[config.mk]
export PLATFORM = ihp-sg13g2
export DESIGN_NAME = rom_sample_sequencer
export DESIGN_NICKNAME = d
export VERILOG_FILES = /design/src/rtl/rom_seq_pkg.sv /design/src/rtl/rom_seq_hold_counter.sv /design/src/rtl/rom_sample_sequencer.sv
export SDC_FILE = /design/constraint.sdc
export NUM_CORES = 1
export LEC_CHECK = 0
export ABC_CLOCK_PERIOD_IN_PS = 1600
export BUFFER_PORTS_ARGS = -buffer_cell sg13g2_buf_2
export CELL_PAD_IN_SITES_DETAIL_PLACEMENT = 0
export CELL_PAD_IN_SITES_GLOBAL_PLACEMENT = 1
export CORE_UTILIZATION = 47
export DETAILED_ROUTE_END_ITERATION = 6
export PLACE_DENSITY = 0.89
export REMOVE_ABC_BUFFERS = 1
export SETUP_SLACK_MARGIN = 0.05
export SLEW_MARGIN = 5
export SYNTH_ARGS = -nofsm -noshare
export SYNTH_HDL_FRONTEND = slang
export SYNTH_SLANG_ARGS = --single-unit
[constraint.sdc]
create_clock -name clk -period 1.6 [get_ports clk]
set_input_delay 0.24 -clock clk [delete_from_list [all_inputs] [get_ports clk]]
set_output_delay 0.24 -clock clk [all_outputs]
set_load 0.02 [all_outputs]
[src/rtl/rom_seq_pkg.sv]
// Shared definitions for the ROM sample sequencer: FSM state encoding and
// default widths matching the 1-bit music-signal block ROM.
package rom_seq_pkg;

   localparam int DEF_ADDR_WIDTH = 8;
   localparam int DEF_DATA_WIDTH = 1;
   localparam int DEF_DIV_WIDTH  = 16;

   typedef enum logic [1:0] {
      IDLE  = 2'd0,
      FETCH = 2'd1,
      LOAD  = 2'd2,
      HOLD  = 2'd3
   } seq_state_t;

endpackage

[src/rtl/rom_seq_hold_counter.sv]
// Loadable down-counter that times the HOLD phase of each sample. It parks
// at zero so the FSM can use the zero flag as the end-of-hold condition.
module rom_seq_hold_counter
   import rom_seq_pkg::*;
#(
   parameter int WIDTH = DEF_DIV_WIDTH
) (
   input  logic             clk,
   input  logic             rst_n,
   input  logic             load,
   input  logic             enable,
   input  logic [WIDTH-1:0] load_value,
   output logic             zero
);

   logic [WIDTH-1:0] count;

   // Reload on request, otherwise count down while enabled and stop at zero.
   always_ff @(posedge clk or negedge rst_n) begin
      if (!rst_n) begin
         count <= '0;
      end else if (load) begin
         count <= load_value;
      end else if (enable && (count != '0)) begin
         count <= count - 1'b1;
      end
   end

   assign zero = (count == '0);

endmodule

[src/rtl/rom_sample_sequencer.sv]
// Walks ROM addresses 0..len at a programmable period, absorbs the ROM's
// one-cycle read latency and holds each fetched bit as the output sample.
// Every sample costs FETCH + LOAD + (div+1) HOLD cycles.
module rom_sample_sequencer
   import rom_seq_pkg::*;
#(
   parameter int ADDR_WIDTH = DEF_ADDR_WIDTH,
   parameter int DATA_WIDTH = DEF_DATA_WIDTH,
   parameter int DIV_WIDTH  = DEF_DIV_WIDTH
) (
   input  logic                  clk,
   input  logic                  rst_n,
   input  logic                  start_i,
   input  logic                  stop_i,
   input  logic                  loop_i,
   input  logic [ADDR_WIDTH-1:0] len_i,
   input  logic [DIV_WIDTH-1:0]  div_i,
   output logic [ADDR_WIDTH-1:0] rom_addr_o,
   input  logic [DATA_WIDTH-1:0] rom_data_i,
   output logic [DATA_WIDTH-1:0] sample_o,
   output logic                  sample_valid_o,
   output logic                  busy_o,
   output logic                  done_o
);

   seq_state_t            state;
   logic [ADDR_WIDTH-1:0] len_q;
   logic [DIV_WIDTH-1:0]  div_q;
   logic                  loop_q;
   logic                  hold_load;
   logic                  hold_en;
   logic                  hold_zero;

   // The counter is armed as the sample is captured and runs through HOLD;
   // an abort suppresses both so nothing is left half-started.
   assign hold_load = (state == LOAD) && !stop_i;
   assign hold_en   = (state == HOLD) && !stop_i;

   rom_seq_hold_counter #(
      .WIDTH(DIV_WIDTH)
   ) u_hold_counter (
      .clk       (clk),
      .rst_n     (rst_n),
      .load      (hold_load),
      .enable    (hold_en),
      .load_value(div_q),
      .zero      (hold_zero)
   );

   // Playback FSM with registered outputs; an abort outranks every other
   // transition and drops straight back to a silent, address-zero IDLE.
   always_ff @(posedge clk or negedge rst_n) begin
      if (!rst_n) begin
         state          <= IDLE;
         len_q          <= '0;
         div_q          <= '0;
         loop_q         <= 1'b0;
         rom_addr_o     <= '0;
         sample_o       <= '0;
         sample_valid_o <= 1'b0;
         busy_o         <= 1'b0;
         done_o         <= 1'b0;
      end else begin
         sample_valid_o <= 1'b0;
         done_o         <= 1'b0;
         if (stop_i && (state != IDLE)) begin
            state      <= IDLE;
            busy_o     <= 1'b0;
            sample_o   <= '0;
            rom_addr_o <= '0;
         end else begin
            case (state)
               IDLE: begin
                  if (start_i && !stop_i) begin
                     len_q      <= len_i;
                     div_q      <= div_i;
                     loop_q     <= loop_i;
                     rom_addr_o <= '0;
                     busy_o     <= 1'b1;
                     state      <= FETCH;
                  end
               end
               FETCH: begin
                  state <= LOAD;
               end
               LOAD: begin
                  sample_o       <= rom_data_i;
                  sample_valid_o <= 1'b1;
                  state          <= HOLD;
               end
               HOLD: begin
                  if (hold_zero) begin
                     if (rom_addr_o != len_q) begin
                        rom_addr_o <= rom_addr_o + 1'b1;
                        state      <= FETCH;
                     end else if (loop_q) begin
                        rom_addr_o <= '0;
                        state      <= FETCH;
                     end else begin
                        done_o     <= 1'b1;
                        busy_o     <= 1'b0;
                        sample_o   <= '0;
                        rom_addr_o <= '0;
                        state      <= IDLE;
                     end
                  end
               end
               default: begin
                  state <= IDLE;
               end
            endcase
         end
      end
   end

endmodule

==> impl_metrics.py, run 1 <==
metrics = {
    "drt": {
        "antenna_left": 0,
        "routed_via_density": 6.12,
        "firstDrtPassIters": 6,
        "wirelength_mm": 8.15,
        "wire_per_inst_um": 24.0,
        "via_count": 2082,
        "drtIter0Drc": 173,
        "drc": 0,
    },
    "timing": {
        "finalCritPeriodShare_pct": 83.1,
        "rsz0062_at_grt": "no",
        "maxSlewHeadroom_pct": 83.4,
        "hold_viol": 0,
        "setup_tns_ns": 0,
        "whs_ns": 0.174,
        "tightestPinTransition_ns": 0.416,
        "finalSetupViolCount": 0,
        "min_period_ns": 1.33,
        "final_max_slew_viol_count": 0,
        "finClkSkew_ns": 0.00702,
        "drv_fanout": 0,
        "fmax_mhz": 752,
    },
    "floorplan": {
        "die_x_um": 139,
        "boundaryPins": 42,
        "start_util_pct": 47.9,
        "fp-row-count": 27,
        "die_h_um": 139,
        "die_area_um2": 19200,
        "taps": 0,
        "coreArea_um2": 10500,
    },
    "global_routing": {
        "grt_pass1_wl_mm": 13.2,
        "track_usage_pct": 6.01,
        "first_global_vias": 2209,
        "grt_antenna_before_repair": 0,
        "grt_overflow": 0,
        "grt_max_degree": 9,
    },
    "clock_tree": {
        "cts_root_buf": "buf_4",
        "cts_resized": 0,
        "clk_path_buf_depth": 2,
        "clk_latency_ns": 0.23,
        "cts_tree": "done",
        "cts_sinks": 55,
        "hold_buffers": 0,
        "cts_setup_buffers": 0,
        "cts_max_level": 3,
        "cts.clk_slew.worst_paths_ns": 0.05,
        "cts_inserted_buffers": 9,
    },
    "cells_and_area": {
        "mostFrequentLayoutCells": "dfrbpq_1 (55), buf_2 (45), mux2_1 (32)",
        "n_antenna_cell": 0,
        "drive_gt1_share_pct": 17.6,
        "fin_util_pct": 53.9,
        "layout_commonest_cell": "dfrbpq_1",
        "nets": 371,
        "area_delta_synth_final_pct": 12.6,
        "final_area_um2": 5680,
    },
    "pwr": {
        "p_total_w": 0.00378,
        "p_clk_share_pct": 12.7,
        "irDropWorstVdd_mv": 6.09,
        "power_frac_comb_pct": 18.0,
        "power.switching_w": 0.000781,
        "pwr_density_cell_nw_per_um2": 665,
        "leakagePower_nw": 330,
        "seq_power_share_pct": 69.3,
        "swShare_pct": 20.7,
        "intPower_w": 0.00300,
    },
    "synthesis": {
        "yosysWarnings": 1,
        "synth-seq-cells": 55,
        "yosysSeqAreaShare_pct": 53.5,
        "syn_inst": 268,
        "synth_cell_types": 33,
        "avgSynthCellArea_um2": 18.8,
        "syn_area_um2": 5040,
    },
    "flow_run": {
        "drv_cap": 0,
    },
    "setup_path": {
        "start_kind": "flip-flop",
        "worst-path-buf-inv": 2,
        "slowest_delay_ns": 0.25,
        "crit_family": "buffers and inverters",
        "arrival_ns": 1.44,
        "critPathCaptureType": "flip-flop",
        "path_common_cell": "buf_1",
        "slowest_stage": "mux2_1",
        "crit_type": "reg -> reg",
        "path_max_fanout": 7,
        "critPathRequiredTime_ns": 1.71,
        "path_cells": "buf_1 > nor2_1 > mux2_1 > a21oi_2 > nand3b_1 > buf_1 > o21ai_1",
    },
    "place": {
        "dpl_cell_area_um2": 5540,
        "dp_hpwl_mm": 6.41,
        "portBuffers": 41,
        "gp_congestion": 0.468,
    },
    "status": {
        "status": "finished, final reports clean",
    },
    "min_path": {
        "min_path_type": "in -> reg",
    },
}
synthesized netlist by cell type (all sizes together):
master	count	area share [%]
dfrbpq	55	53
mux2	32	12
o21ai	27	4.9
nand2	21	3.1
nor2	19	2.7
buf	11	2.2
inv	11	1.2
nor3	11	2.1
xor2	11	3.2
a22oi	8	1.7
a21oi	7	1.4
nand3	6	1.1
nand3b	6	1.5
nand4	5	1.1
nor2b	5	0.90
nor4	5	1.3
a221oi	4	1.2
nand2b	4	0.72
or2	4	0.72
or3	4	1.0
and2	3	0.54
or4	3	0.94
and3	2	0.50
xnor2	2	0.58
a21o	1	0.25
and4	1	0.29
area by class of cell:
type	count	area, um2
Clock buffer	9	131
Timing Repair Buffer	73	611
Multi-Input combinational cell	191	2180
Inverter	11	59.9
Clock inverter	1	5.44
Fill cell	601	4860
Sequential cell	55	2690
sequential cells by signal, summed over array words and instances (netlist names):
name,cells
u_hold_counter.count,16
state,2
div_q,16
rom_addr_o,8
sample_valid_o,1
done_o,1
sample_o,1
loop_q,1
len_q,8
busy_o,1
worst register-to-register path: stages (launching register included):
cell,delay (ns)
dfrbpq_1,0.22
buf_1,0.12
nor2_1,0.17
mux2_1,0.25
a21oi_2,0.08
nand3b_1,0.08
buf_1,0.17
o21ai_1,0.11
cell families (layout without fill, tap and decap cells):
kind of cell	after synthesis	count (layout)	synth area share, %
AO/OA/AOI/OAI	47	47	9.35
XOR/XNOR	13	13	3.74
buffers and inverters	22	94	3.38
flip-flops	55	55	53.5
multiplexers	32	32	11.5
AND/OR/NAND/NOR	99	99	18.5
routing by layer:
metal / up-vias / track usage, % / routed length, um
Metal1: 1144 / - / -
Metal2: 917 / 15.0 / 4430
Metal3: 21 / 9.62 / 3610
Metal4: 0 / 0.0729 / 117
Metal5: - / 0 / 0
path summary, 6_finish.rpt:
| check | start | to | slack (ns) | cells past startpoint |
|---|---|---|---|---|
| worst max-delay path | state[0] | rom_addr_o[1] | 0.27 | 7 |
| worst min-delay path | stop_i | state[1] | 0.17 | 2 |
| worst max register to register | state[0] | rom_addr_o[1] | 0.27 | 7 |
| worst min register to register | div_q[5] | u_hold_counter.count[5] | 0.29 | 2 |
| max in group asynchronous | rst_n | loop_q | 0.86 | 3 |
| min in group asynchronous | rst_n | div_q[15] | 0.26 | 1 |
stage by stage:
stage | setup slack (ns) | cells
finish | 0.270 | 340
global route | 0.145 | 340
CTS | 0.279 | 340
detailed placement | 0.298 | 330
global placement | 0.299 | 330
floorplan | 0.232 | 257
power by group through the flow:
stage	sequential [W]	combinational, W	clock (W)
global placement	0.00263	0.000659	0
CTS	0.00262	0.000683	0.000496
finish	0.00262	0.000679	0.000481
floorplan	0.00259	0.000509	0
detailed placement	0.00265	0.000678	0
global route	0.00266	0.000755	0.000542
Power figures use the tool's default switching activity.
==> run 2, diff against run 1 <==
Settings changed: ABC_CLOCK_PERIOD_IN_PS 1600 to 1270.
Clock period 1.6 ns to 1.27 ns, I/O delays scaled along.
==> run 2 against run 1 <==
  * Clock power grew 29%
  * Final area rose by 5.0%
  * Clock skew grew 0.0021 ns
  * Worst setup slack got worse by 0.26 ns
  * Non-clock buffer count increased by 29
  * Maximum frequency rose by 5.9%
  * Utilization increased by 2.7 points
  * Global-route usage increased by 0.15 points
  * Flip-flop and latch count is the same
  * Sequential power grew 25%
  * Largest cell class unchanged
==> impl_metrics.py, run 2 (synthesis results as in run 1) <==
metrics = {
    "global_routing": {
        "grt_pass1_wl_mm": 13.5,
        "grt_antenna_before_repair": 0,
        "grt_max_degree": 9,
        "grt_overflow": 0,
        "first_global_vias": 2293,
        "track_usage_pct": 6.16,
    },
    "setup_path": {
        "critPathCaptureType": "flip-flop",
        "startpoint": "u_hold_counter.count[14]",
        "crit_type": "reg -> reg",
        "critPathRequiredTime_ns": 1.39,
        "start_kind": "flip-flop",
        "arrival_ns": 1.37,
        "path_max_fanout": 3,
        "timing.rr.start": "u_hold_counter.count[14]",
    },
    "timing": {
        "finClkSkew_ns": 0.00908,
        "hold_viol": 0,
        "min_period_ns": 1.26,
        "finalSetupViolCount": 0,
        "finalCritPeriodShare_pct": 98.9,
        "rsz0062_at_grt": "yes",
        "tightestPinTransition_ns": 0.214,
        "setup_slack_ns": 0.0141,
        "drv_fanout": 0,
        "final_max_slew_viol_count": 0,
        "fmax_mhz": 796,
        "maxSlewHeadroom_pct": 91.5,
    },
    "place": {
        "dpl_cell_area_um2": 5670,
        "gp_congestion": 0.470,
        "portBuffers": 41,
        "dp_hpwl_mm": 6.64,
        "place_ws_ns": 0.0302,
    },
    "drt": {
        "antenna_left": 0,
        "firstDrtPassIters": 4,
        "drtIter0Drc": 127,
        "drc": 0,
        "wl_metal4_um": 275,
        "via_count": 2205,
        "dr_wl_metal3_mm": 3.58,
        "wire_per_inst_um": 22.9,
        "metal2_length_mm": 4.59,
        "wirelength_mm": 8.45,
        "routed_via_density": 5.98,
    },
    "floorplan": {
        "boundaryPins": 42,
        "die_area_um2": 19200,
        "die_x_um": 139,
        "coreArea_um2": 10500,
        "taps": 0,
        "start_util_pct": 47.9,
        "die_h_um": 139,
        "fp-row-count": 27,
    },
    "cells_and_area": {
        "final_area_um2": 5960,
        "drive_gt1_share_pct": 20.6,
        "area_delta_synth_final_pct": 18.3,
        "nets": 400,
        "largestRegisters": "div_q: 16 flops, u_hold_counter.count: 16 flops",
        "n_antenna_cell": 0,
        "mostFrequentLayoutCells": "dfrbpq_1 (52), buf_2 (49), buf_1 (49)",
        "layout_commonest_cell": "dfrbpq_1",
        "fin_util_pct": 56.6,
    },
    "status": {
        "status": "finished, final reports clean",
    },
    "clock_tree": {
        "cts_max_level": 3,
        "cts_inserted_buffers": 9,
        "cts_tree": "done",
        "cts_sinks": 55,
        "cts_root_buf": "buf_4",
        "cts.clk_slew.worst_paths_ns": 0.06,
        "clk_latency_ns": 0.24,
        "clk_path_buf_depth": 2,
    },
    "pwr": {
        "irDropWorstVdd_mv": 6.49,
        "leakagePower_nw": 316,
        "pwr_density_cell_nw_per_um2": 823,
    },
    "min_path": {
        "min_path_type": "in -> reg",
        "min_from": "div_i[13]",
    },
    "flow_run": {
        "drv_cap": 0,
    },
}
## run 2: changes by cell type in the layout (fill, tap and decap cells not counted)
cell	before	now
buf_1	28	49
buf_2	45	49
buf_4	9	12
dfrbpq_1	55	52
dfrbpq_2	0	3
nand2_1	20	18
nand2_2	1	3
nor2_1	19	17
nor2_2	0	2
buf_8	0	1
nor4_1	4	3
nor4_2	1	2
## run 2: layout make-up
type / count / area [um2]
clock buffers: 9 / 131
fillers: 575 / 4570
repair buffers: 102 / 867
inverters: 11 / 59.9
flip-flops and latches: 55 / 2700
multi-input cells: 191 / 2200
clock inverters: 1 / 5.44
## run 2: critical path: stages, from the launching register on
cell and delay [ns]:
dfrbpq_1 0.19, or4_2 0.27, buf_2 0.10, buf_8 0.07, or4_2 0.24, nand4_1 0.07, xor2_1 0.13, o21ai_1 0.07
## run 2: repair_timing
| item | in CTS | in global routing |
|---|---|---|
| setup buffers | 2 | 11 |
| hold endpoints to repair | 0 | 0 |
| cloned | 0 | 0 |
| gates resized for setup | 1 | 13 |
| setup endpoints to repair | 9 | 25 |
| hold buffers | 0 | 0 |
| pin swaps | 6 | 13 |
## run 2: worst paths after layout
path                                           end  slack [ns]  cells after the start
min                                      div_q[13]        0.14                      2
min reg2reg                u_hold_counter.count[4]        0.29                      2
min in group asynchronous  u_hold_counter.count[9]        0.20                      1
max in group asynchronous            rom_addr_o[4]        0.67                      3
max reg2reg                u_hold_counter.count[5]        0.01                      7
max                        u_hold_counter.count[5]        0.01                      7
## run 2: stage by stage
stage               hold slack [ns]  std cells  power, W  TNS (ns)
floorplan                     0.249        257   0.00391     -3.04
global placement              0.269        346   0.00420         0
detailed placement            0.277        346   0.00424         0
CTS                           0.131        358   0.00486         0
global route                  0.117        369   0.00514    -0.289
finish                        0.143        369   0.00491         0
## run 2: routing by layer
metal   vias to the layer above  track usage [%]  share of wire [%]
Metal4                        0                0                3.3
Metal2                      974             16.3                 54
Metal3                       36             9.22                 42
Metal5                        -                0                  0
Metal1                     1195                -                  -
## run 2: power by group
group	switching (W)	internal (W)	total, W
logic	0.000459	0.000562	0.00102
clock network	0.000358	0.000264	0.000622
registers	0.000228	0.00304	0.00327
total	0.00104	0.00386	0.00491
==> run 3, diff against run 2 <==
Settings changed: ABC_CLOCK_PERIOD_IN_PS 1270 to 1000, CORE_UTILIZATION 47 to 42, PLACE_DENSITY 0.89 to 0.84.
Clock period 1.27 ns to 1 ns, I/O delays scaled along.
==> run 3 against run 2 <==
  * The flow now finishes with violations (setup timing)
  * Critical path depth down 1
  * Largest power group unchanged
  * Register-to-register slack worse by 0.19 ns
  * Clock power up 25%
==> impl_metrics.py, run 3 (synthesis results as in run 1) <==
metrics = {
    "status": {
        "status": "finished with violations",
        "violations": "setup timing",
    },
    "drt": {
        "via_count": 2425,
        "drc": 0,
        "highest_layer": "Metal4",
        "metal2_length_mm": 5.12,
        "dr_wl_metal3_mm": 4.04,
        "wl_metal4_um": 189,
        "wire_per_inst_um": 22.1,
        "drtIter0Drc": 108,
        "firstDrtPassIters": 4,
        "antenna_left": 0,
        "wirelength_mm": 9.35,
        "routed_via_density": 5.75,
    },
    "cells_and_area": {
        "n_antenna_cell": 0,
        "layout_commonest_cell": "buf_1",
        "nets": 453,
        "area_delta_synth_final_pct": 33.9,
        "mostFrequentLayoutCells": "buf_1 (76), buf_2 (60), dfrbpq_1 (50)",
        "fin_cells": 422,
        "drive_gt1_share_pct": 28.0,
        "largestRegisters": "div_q: 16 flops, u_hold_counter.count: 16 flops",
    },
    "global_routing": {
        "first_global_vias": 2524,
        "grt_overflow": 0,
        "grt_pass1_wl_mm": 15.2,
        "track_usage_pct": 6.26,
        "grt_max_degree": 9,
        "grt_antenna_before_repair": 0,
    },
    "setup_path": {
        "critPathCaptureType": "flip-flop",
        "reg2reg_depth": 6,
        "path_max_fanout": 3,
        "critPathRequiredTime_ns": 1.12,
        "worstReg2RegEnd": "u_hold_counter.count[5]",
        "timing.rr.start": "u_hold_counter.count[15]",
        "crit_type": "reg -> reg",
        "arrival_ns": 1.29,
        "start_kind": "flip-flop",
        "reg2reg_setup_slack_ns": -0.17,
    },
    "timing": {
        "tightestPinTransition_ns": 0.175,
        "rsz0062_at_grt": "yes",
        "hold_viol": 0,
        "finalSetupViolCount": 28,
        "finalCritPeriodShare_pct": 117,
        "setup_slack_ns": -0.173,
        "min_period_ns": 1.17,
        "final_max_slew_viol_count": 0,
        "fmax_mhz": 852,
        "setup_tns_ns": -3.15,
        "finClkSkew_ns": 0.00737,
        "maxSlewHeadroom_pct": 93.0,
        "drv_fanout": 0,
    },
    "floorplan": {
        "die_area_um2": 20900,
        "fp-row-count": 28,
        "boundaryPins": 42,
        "die_h_um": 145,
        "coreArea_um2": 11500,
        "die_x_um": 145,
        "taps": 0,
        "start_util_pct": 43.7,
    },
    "pwr": {
        "irDropWorstVdd_mv": 17.0,
        "leakagePower_nw": 341,
        "pwr_density_cell_nw_per_um2": 979,
        "p_total_w": 0.00661,
    },
    "clock_tree": {
        "cts_root_buf": "buf_4",
        "cts_tree": "done",
        "cts_inserted_buffers": 9,
        "cts_sinks": 55,
        "cts_max_level": 3,
        "clk_latency_ns": 0.24,
        "cts.clk_slew.worst_paths_ns": 0.05,
        "clk_path_buf_depth": 2,
    },
    "place": {
        "gp_congestion": 0.468,
        "dp_cells": 405,
        "dp_hpwl_mm": 7.26,
        "place_ws_ns": -0.193,
        "portBuffers": 41,
    },
    "flow_run": {
        "drv_cap": 0,
    },
    "min_path": {
        "min_path_type": "in -> async",
    },
}
-- run 3: changes by cell type in the layout (fill, tap and decap cells not counted), moves of 4 or more --
cell | before | now
buf_1 | 49 | 76
buf_16 | 0 | 4
buf_8 | 1 | 9
nor2_1 | 17 | 12
nor2_2 | 2 | 7
buf_2 | 49 | 60
-- run 3: layer usage --
layer	GRT usage (%)	vias up
Metal5	0	-
Metal4	0	0
Metal1	-	1308
Metal2	15.9	1074
Metal3	9.85	43
-- run 3: worst max-delay path: stages (launching register included) --
cell and delay, ns:
dfrbpq_1 0.18, or4_2 0.27, buf_2 0.10, or4_2 0.25
nand4_1 0.07, xor2_1 0.12, o21ai_1 0.07
-- run 3: cell type report --
class | count | area, um2
inverters | 11 | 59.9
fillers | 625 | 4780
flip-flops and latches | 55 | 2700
clock inverters | 1 | 5.44
clock buffers | 9 | 131
multi-input cells | 191 | 2270
repair buffers | 155 | 1580
-- run 3: timing repair --
| action | in CTS | in global routing |
|---|---|---|
| hold buffers | 0 | 0 |
| pin swaps | 17 | 17 |
| endpoints found under the setup margin | 55 | 57 |
| hold endpoints to repair | 0 | 0 |
| gates cloned | 0 | 0 |
| setup buffers | 5 | 4 |
| resized for setup | 16 | 39 |
-- run 3: worst max path at each step --
stage / startpoint / endpoint / slack, ns / cells after the start
6_report: u_hold_counter.count[15] / u_hold_counter.count[5] / -0.17 / 6
3_5_place_dp: u_hold_counter.count[13] / sample_o / -0.19 / 6
2_1_floorplan: state[0] / div_q[0] / -0.36 / 3
5_1_grt: u_hold_counter.count[5] / rom_addr_o[7] / -0.27 / 6
4_1_cts: u_hold_counter.count[15] / rom_addr_o[7] / -0.17 / 6
3_3_place_gp: u_hold_counter.count[13] / sample_o / -0.16 / 6
-- run 3: where the power goes --
group	switching (W)	total [W]	internal, W
registers	0.000231	0.00409	0.00386
clock network	0.000442	0.000777	0.000335
logic	0.000773	0.00174	0.000962
-- run 3: per-stage QoR --
step           hold slack (ns)  instance area, um2  util, %
2_1_floorplan            0.209                4930        -
3_3_place_gp             0.274                6210     53.9
3_5_place_dp             0.275                6210     53.9
4_1_cts                 0.0788                6460     56.1
5_1_grt                 0.0526                6750     58.5
6_report                0.0885                6750     58.5
